File: src/rtl/match_resolver_if.sv
// Search-result and responder handshake bundle between the search stage,
// the multiple-response resolver and its downstream consumer.
interface match_resolver_if #(
  parameter int WORDS  = 32,
  parameter int ADDR_W = 5
);
  logic              tag_valid;
  logic [WORDS-1:0]  tag_in;
  logic              abort;
  logic              busy;
  logic              any_match;
  logic [ADDR_W:0]   match_count;
  logic              out_valid;
  logic              out_ready;
  logic [ADDR_W-1:0] out_addr;
  logic              out_last;
  logic              done;

  modport master (
    output tag_valid, tag_in, abort, out_ready,
    input  busy, any_match, match_count, out_valid, out_addr, out_last, done
  );

  modport slave (
    input  tag_valid, tag_in, abort, out_ready,
    output busy, any_match, match_count, out_valid, out_addr, out_last, done
  );
endinterface

File: src/rtl/match_resolver.sv
// Multiple-response resolver: captures a search tag vector and hands out the
// responding word addresses lowest-first over a valid/ready handshake.
module match_resolver #(
  parameter int WORDS  = 32,
  parameter int ADDR_W = 5
) (
  input  logic            CLK,
  input  logic            RST_N,
  match_resolver_if.slave bus
);

  typedef enum logic {IDLE, SCAN} state_t;

  state_t            state_q, state_d;
  logic [WORDS-1:0]  p_q, p_d;
  logic              any_q, any_d;
  logic [ADDR_W:0]   cnt_q, cnt_d;
  logic              done_q, done_d;

  logic [ADDR_W-1:0] low_addr;
  logic              one_left;

  function automatic logic [ADDR_W:0] popcount(input logic [WORDS-1:0] v);
    logic [ADDR_W:0] c;
    c = '0;
    for (int i = 0; i < WORDS; i++) c = c + (ADDR_W+1)'(v[i]);
    return c;
  endfunction

  function automatic logic [ADDR_W-1:0] lowest_set(input logic [WORDS-1:0] v);
    logic [ADDR_W-1:0] a;
    a = '0;
    for (int i = WORDS - 1; i >= 0; i--) begin
      if (v[i]) a = ADDR_W'(i);
    end
    return a;
  endfunction

  // Outputs are derived from the registered pending vector, so they hold
  // steady for as long as the consumer stalls.
  assign low_addr = lowest_set(p_q);
  assign one_left = (p_q != '0) && ((p_q & (p_q - 1'b1)) == '0);

  always_comb begin
    state_d = state_q;
    p_d     = p_q;
    any_d   = any_q;
    cnt_d   = cnt_q;
    done_d  = 1'b0;
    unique case (state_q)
      IDLE: begin
        if (bus.tag_valid) begin
          p_d   = bus.tag_in;
          any_d = |bus.tag_in;
          cnt_d = popcount(bus.tag_in);
          if (bus.tag_in != '0) state_d = SCAN;
          else                  done_d  = 1'b1;
        end
      end
      SCAN: begin
        if (bus.abort) begin
          state_d = IDLE;
          p_d     = '0;
        end else if (bus.out_ready) begin
          // Clearing the lowest set bit retires exactly out_addr.
          p_d = p_q & (p_q - 1'b1);
          if (one_left) begin
            state_d = IDLE;
            done_d  = 1'b1;
          end
        end
      end
      default: state_d = IDLE;
    endcase
  end

  always_ff @(posedge CLK or negedge RST_N) begin
    if (!RST_N) begin
      state_q <= IDLE;
      p_q     <= '0;
      any_q   <= 1'b0;
      cnt_q   <= '0;
      done_q  <= 1'b0;
    end else begin
      state_q <= state_d;
      p_q     <= p_d;
      any_q   <= any_d;
      cnt_q   <= cnt_d;
      done_q  <= done_d;
    end
  end

  assign bus.busy        = (state_q == SCAN);
  assign bus.out_valid   = (state_q == SCAN);
  assign bus.out_addr    = low_addr;
  assign bus.out_last    = (state_q == SCAN) && one_left;
  assign bus.any_match   = any_q;
  assign bus.match_count = cnt_q;
  assign bus.done        = done_q;

endmodule

File: src/flat_wrapper.sv
// flat-port wrapper written by rule: the top's interface ports become plain ports
module match_resolver_flat 
#(
  parameter int WORDS  = 32,
  parameter int ADDR_W = 5
)
  (CLK, RST_N, bus_tag_valid, bus_tag_in, bus_abort, bus_out_ready, bus_busy, bus_any_match, bus_match_count, bus_out_valid, bus_out_addr, bus_out_last, bus_done);
  match_resolver_if #(.WORDS(WORDS), .ADDR_W(ADDR_W)) bus_i ();
  input  logic CLK;
  input  logic RST_N;
  input wire logic [$bits(bus_i.tag_valid)-1:0] bus_tag_valid;
  input wire logic [$bits(bus_i.tag_in)-1:0] bus_tag_in;
  input wire logic [$bits(bus_i.abort)-1:0] bus_abort;
  input wire logic [$bits(bus_i.out_ready)-1:0] bus_out_ready;
  output wire logic [$bits(bus_i.busy)-1:0] bus_busy;
  output wire logic [$bits(bus_i.any_match)-1:0] bus_any_match;
  output wire logic [$bits(bus_i.match_count)-1:0] bus_match_count;
  output wire logic [$bits(bus_i.out_valid)-1:0] bus_out_valid;
  output wire logic [$bits(bus_i.out_addr)-1:0] bus_out_addr;
  output wire logic [$bits(bus_i.out_last)-1:0] bus_out_last;
  output wire logic [$bits(bus_i.done)-1:0] bus_done;
  assign bus_i.tag_valid = bus_tag_valid;
  assign bus_i.tag_in = bus_tag_in;
  assign bus_i.abort = bus_abort;
  assign bus_i.out_ready = bus_out_ready;
  assign bus_busy = bus_i.busy;
  assign bus_any_match = bus_i.any_match;
  assign bus_match_count = bus_i.match_count;
  assign bus_out_valid = bus_i.out_valid;
  assign bus_out_addr = bus_i.out_addr;
  assign bus_out_last = bus_i.out_last;
  assign bus_done = bus_i.done;
  match_resolver #(.WORDS(WORDS), .ADDR_W(ADDR_W)) u_core (.CLK(CLK), .RST_N(RST_N), .bus(bus_i));
endmodule
File: config.mk
export PLATFORM = ihp-sg13g2
export DESIGN_NAME = match_resolver_flat
export DESIGN_NICKNAME = d
export VERILOG_FILES = /design/src/rtl/match_resolver_if.sv /design/src/rtl/match_resolver.sv /design/src/flat_wrapper.sv
export SDC_FILE = /design/constraint.sdc
export NUM_CORES = 1
export LEC_CHECK = 0
export ABC_AREA = 1
export BUFFER_PORTS_ARGS = -buffer_cell sg13g2_buf_4
export CAP_MARGIN = 5
export CORE_ASPECT_RATIO = 1.75
export CORE_MARGIN = 20
export CORE_UTILIZATION = 45
export DETAILED_ROUTE_END_ITERATION = 7
export PLACE_DENSITY = 0.65
export SLEW_MARGIN = 20
export SYNTH_ARGS = -nofsm -noshare
export SYNTH_HDL_FRONTEND = slang
export SYNTH_SLANG_ARGS = --single-unit
export TNS_END_PERCENT = 100
File: constraint.sdc
create_clock -name CLK -period 5.1 [get_ports CLK]
set_clock_uncertainty 0.15 [all_clocks]
set_input_delay 0 -clock CLK [delete_from_list [all_inputs] [get_ports CLK]]
set_output_delay 0 -clock CLK [all_outputs]
set_load 0.03 [all_outputs]
======== Word level (Yosys, flattened, before mapping) ========
Index checks and enable logic that the tools add are counted.
word-level totals
  flip-flop bits (word level) ............. 41
  output and inout bits ................... 16
  bits of input ports ..................... 37
operators by class
  bitwise operators ....................... 2
  muxes and demuxes ....................... 48
  add/subtract/negate cells ............... 32
  reductions and logical operators ........ 8
  equality and inequality tests ........... 2
operators with widths
  kind                   number
  $add 6x1->6            30
  $mux 5                 32
  $mux 32                3
  $pmux 32 s2            1
  $reduce_bool 32->1     2
  $and 32x32->32         1
  $logic_not 32->1       1
  $reduce_or 32->1       1
  $sub 32x1->32 const B  1
  $mux 1                 10
  $pmux 1 s2             2
  $reduce_and 2->1       2
  $ne 3x3->1 const B     1
  $add 1x1->2            1
  $logic_and 1x1->1      2
  $ne 2x2->1 const B     1
  $not 1->1              1

======== Longest topological paths before layout ========
  depth after elaboration ................. 32
  depth in mapped cells ................... 32
  mapped depth without buffers ............ 32

======== Worst setup path after synthesis ========
No wires, ideal clock.
  path type ............................... input to register
  from .................................... input bus_tag_in[1]
  to ...................................... register u_core.cnt_q[4] (netlist: u_core.bus.match_count[4])
  buffers on the path ..................... 0
  data required time ...................... 4829 ps
  data arrival time ....................... 2027 ps
  setup slack ............................. 2802 ps
  cell stages on the path ................. 25
  cell sequence ........................... inv_4 nand2_2 nand2_1 nand2_2 nand2_1 nand2_1 nand3_1 a21oi_2 xnor2_1 xnor2_1 xnor2_1 xor2_1 xnor2_1 xnor2_1 nand2_2 nand3_1 nand2_2 xnor2_1 o21ai_1 nand2_1 nand2_2 nand2_2 nand2_2 nand2_2 a21oi_2
between the ends
  word-level cells in the longest chain between the ends .. 31
RTL lines
  element                    line                  text
  start, declared            flat_wrapper.sv:12    input wire logic [$bits(bus_i.tag_in)-1:0] bus_tag_in;
  $add 1x1->2                match_resolver.sv:26  for (int i = 0; i < WORDS; i++) c = c + (ADDR_W+1)'(v[i]);
  $add 6x1->6 (30 in a row)  match_resolver.sv:26
  end signal, assigned       match_resolver.sv:88  cnt_q <= cnt_d;
  end, declared              match_resolver.sv:17  logic [ADDR_W:0] cnt_q, cnt_d;
No other way between the ends.
A chain may end at the register's enable or synchronous reset.

======== Worst setup path in the final report ========
Ends and elaborated chain as after synthesis.

==> results.sh <==
export IMPL_status="finished clean"
export IMPL_fmax_mhz=331
export IMPL_ys_ff_latch=41
export IMPL_worst_endpoint_required_ns=5.01
export IMPL_syn_inst=549
export IMPL_ios=53
export IMPL_die_area_sq_um=25600
export IMPL_initial_core_util_pct=47.0
export IMPL_yosysUniqueCellTypes=26
export IMPL_cts_max_path_buffers=2
export IMPL_core_rowCount=40
export IMPL_num_vias=4093
export IMPL_cts_sinks=41
export IMPL_slew_limit_headroom_pct=86.1
export IMPL_p_per_area_nw_per_um2=195
export IMPL_port_buffers=52
export IMPL_hold_violations=0
export IMPL_fill_cells=780
export IMPL_multiInputGateArea_sq_um=3720
export IMPL_setup_violations=0
export IMPL_path_buf_inv=4
export IMPL_final_nets=697
export IMPL_fin_crit_sh_pct=59.2
export IMPL_die_width_um=130
export IMPL_worst_pin_slew_ns=0.348
export IMPL_regArea_sq_um=2010
export IMPL_worst_path_max_fanout=4
export IMPL_syn_avg_cell_area_sq_um=11.6
export IMPL_via_per_inst=6.15
export IMPL_drtAntennaViolNets=0
export IMPL_clockRootBuffer="buf_8"
export IMPL_core_area_sq_um=13500
export IMPL_critPathMostFrequentCell="xnor2_1"
export IMPL_slew_violations=0
export IMPL_min_path_type="input pin to flop"
export IMPL_grt_total_usage_pct=8.73
export IMPL_drc=0
export IMPL_first_global_vias=3821
export IMPL_yosysSeqAreaShare_pct=31.7
export IMPL_path_class="input pin to flop"
export IMPL_drv_cap=0
export IMPL_clk_latency_ns=0.18
export IMPL_drtIter0Drc=301
export IMPL_drv_fanout=0
export IMPL_clk_pin_slew_ns=0.03
export IMPL_grt_pass1_wl_um=25000
export IMPL_grt_max_degree=9
export IMPL_cp_arrival_ns=2.92
export IMPL_synthesis_nets=586
export IMPL_place_hpwl_um=12800
export IMPL_peakVddDrop_v=0.00232
export IMPL_antenna_found_initial=0
export IMPL_tritoncts="built"
export IMPL_synthToLayoutAreaGrowth_pct=26.5
export IMPL_tap_cells=0
export IMPL_path_delay_family="XOR/XNOR gates"
export IMPL_rsz0062_at_grt="no"
export IMPL_syn_area_sq_um=6350
export IMPL_slowest_stage="dlygate4sd3_1"
export IMPL_gp_congestion=0.514
export IMPL_fin_cells=665
export IMPL_yosys_warnings=1
export IMPL_antenna_cells=0
export IMPL_drive_gt1_share_pct=11.9
export IMPL_layout_min_cycle_time_ns=3.02
export IMPL_cp_start_kind="input pin"
export IMPL_wl_per_cell_um=23.9
export IMPL_htreeDepth=3
export IMPL_cp_end_kind="flop"
export IMPL_placed_cells=613
export IMPL_drt_total_wl_um=15900
export IMPL_cts_buffers=9
export IMPL_critical_path_max_stage_delay_ns=0.36
export IMPL_grt_ovfl_total=0
export IMPL_fp_dieH_um=197
export IMPL_leakage_nw=385
export IMPL_drtPass1Iterations=4
export IMPL_setup_tns_ns=0
==> cells in the final DEF, fill, tap and decap left out, types with 3 or more instances in the layout <==
| master | n |
|---|---|
| xor2_1 | 8 |
| a21oi_2 | 6 |
| nand2b_1 | 8 |
| xnor2_1 | 24 |
| nor3_1 | 4 |
| buf_4 | 52 |
| a21oi_1 | 83 |
| inv_1 | 98 |
| nand2_2 | 9 |
| dfrbpq_1 | 41 |
| and2_1 | 3 |
| dlygate4sd3_1 | 36 |
| nand3_1 | 35 |
| a22oi_1 | 29 |
| buf_1 | 25 |
| nand3b_1 | 3 |
| or2_1 | 3 |
| nor4_1 | 11 |
| buf_8 | 9 |
| nor2_1 | 56 |
| nor2b_1 | 9 |
| nand2_1 | 84 |
| o21ai_1 | 19 |
==> path summary, 6_finish.rpt <==
kind | startpoint | endpoint | slack (ns) | depth (start not counted)
max in group asynchronous | RST_N | u_core.p_q[29] | 3.92 | 4
worst min register to register | u_core.bus.match_count[5] | u_core.bus.match_count[5] | 0.14 | 2
min in group asynchronous | RST_N | u_core.bus.match_count[5] | 0.26 | 2
worst min-delay path | bus_abort | u_core.bus.busy | 0.02 | 4
worst max-delay path | bus_tag_in[1] | u_core.bus.match_count[4] | 2.08 | 25
worst max register to register | u_core.p_q[1] | u_core.bus.done | 2.46 | 17
==> cell usage after synthesis <==
| library cell | count | area share [%] |
|---|---|---|
| a21o_1 | 1 | 0.20 |
| a21oi_1 | 83 | 12 |
| a21oi_2 | 6 | 1.4 |
| a221oi_1 | 2 | 0.46 |
| a22oi_1 | 29 | 5.0 |
| and2_1 | 3 | 0.43 |
| buf_1 | 13 | 1.5 |
| dfrbpq_1 | 41 | 32 |
| inv_1 | 91 | 7.8 |
| inv_2 | 1 | 0.11 |
| inv_4 | 2 | 0.34 |
| nand2_1 | 84 | 9.6 |
| nand2_2 | 9 | 1.5 |
| nand2b_1 | 8 | 1.1 |
| nand3_1 | 35 | 5.0 |
| nand3b_1 | 3 | 0.60 |
| nand4_1 | 2 | 0.34 |
| nor2_1 | 56 | 6.4 |
| nor2b_1 | 9 | 1.3 |
| nor3_1 | 4 | 0.57 |
| nor4_1 | 11 | 1.9 |
| o21ai_1 | 19 | 2.7 |
| or2_1 | 3 | 0.43 |
| or4_1 | 2 | 0.46 |
| xnor2_1 | 24 | 5.5 |
| xor2_1 | 8 | 1.8 |
==> registers in the layout, summed over array words and instances (netlist names) <==
name and flops:
u_core.bus.busy 1, u_core.bus.match_count 6, u_core.bus.any_match 1, u_core.bus.done 1
u_core.p_q 32
==> routing by layer <==
metal	up-vias	part of all wire [%]	GRT usage (%)	wire length, um
Metal4	5	5.7	0.259	901
Metal2	1851	60	26.4	9470
Metal3	168	35	10.6	5510
Metal5	-	0.17	0	27
Metal1	2069	-	-	-
==> metrics by stage <==
step,total power (W),worst slack [ns],hold WS [ns],util (%),cell area (sq um)
3_5_place_dp,0.00132,2.28,0.0385,53.3,7190
3_3_place_gp,0.00130,2.36,0.0390,53.3,7190
5_1_grt,0.00168,1.74,0.0295,59.5,8030
4_1_cts,0.00157,2.07,0.000981,59.5,8030
2_1_floorplan,0.00111,2.80,-0.0530,-,6350
6_report,0.00157,2.08,0.0231,59.5,8030
==> timing repair <==
action                                 in CTS  in global routing
setup buffers                               0                  0
hold buffers                               36                  0
gates resized for setup                     0                  0
endpoints found under the hold margin      41                  0
==> tightest hold or removal path, cell delays in order <==
cell,delay (ns)
buf_4,0.07
nor2_1,0.11
inv_1,0.06
o21ai_1,0.07
==> cell type report <==
class / instances / share of cell area [%]
Clock buffer: 9 / 2.64
Clock inverter: 7 / 0.475
Inverter: 94 / 6.53
Multi-Input combinational cell: 401 / 46.3
Sequential cell: 41 / 25.0
Timing Repair Buffer: 113 / 19.0
==> cell families after synthesis <==
logic type / after synthesis / share of synthesized area, %
xor gates and xnor gates: 32 / 7.32
AOI/OAI and AO/OA: 140 / 21.6
DFF: 41 / 31.7
buffers and inverters: 107 / 9.75
and+or+nand+nor: 229 / 29.7
==> power by group <==
| part | switching (W) | internal (W) | total, W |
|---|---|---|---|
| combinational | 0.000461 | 0.000289 | 0.000750 |
| clock | 0.0000919 | 0.000134 | 0.000226 |
| sequential | 0.0000376 | 0.000552 | 0.000590 |
| total | 0.000591 | 0.000975 | 0.00157 |
Note: power is estimated with default switching activity, not from simulation.
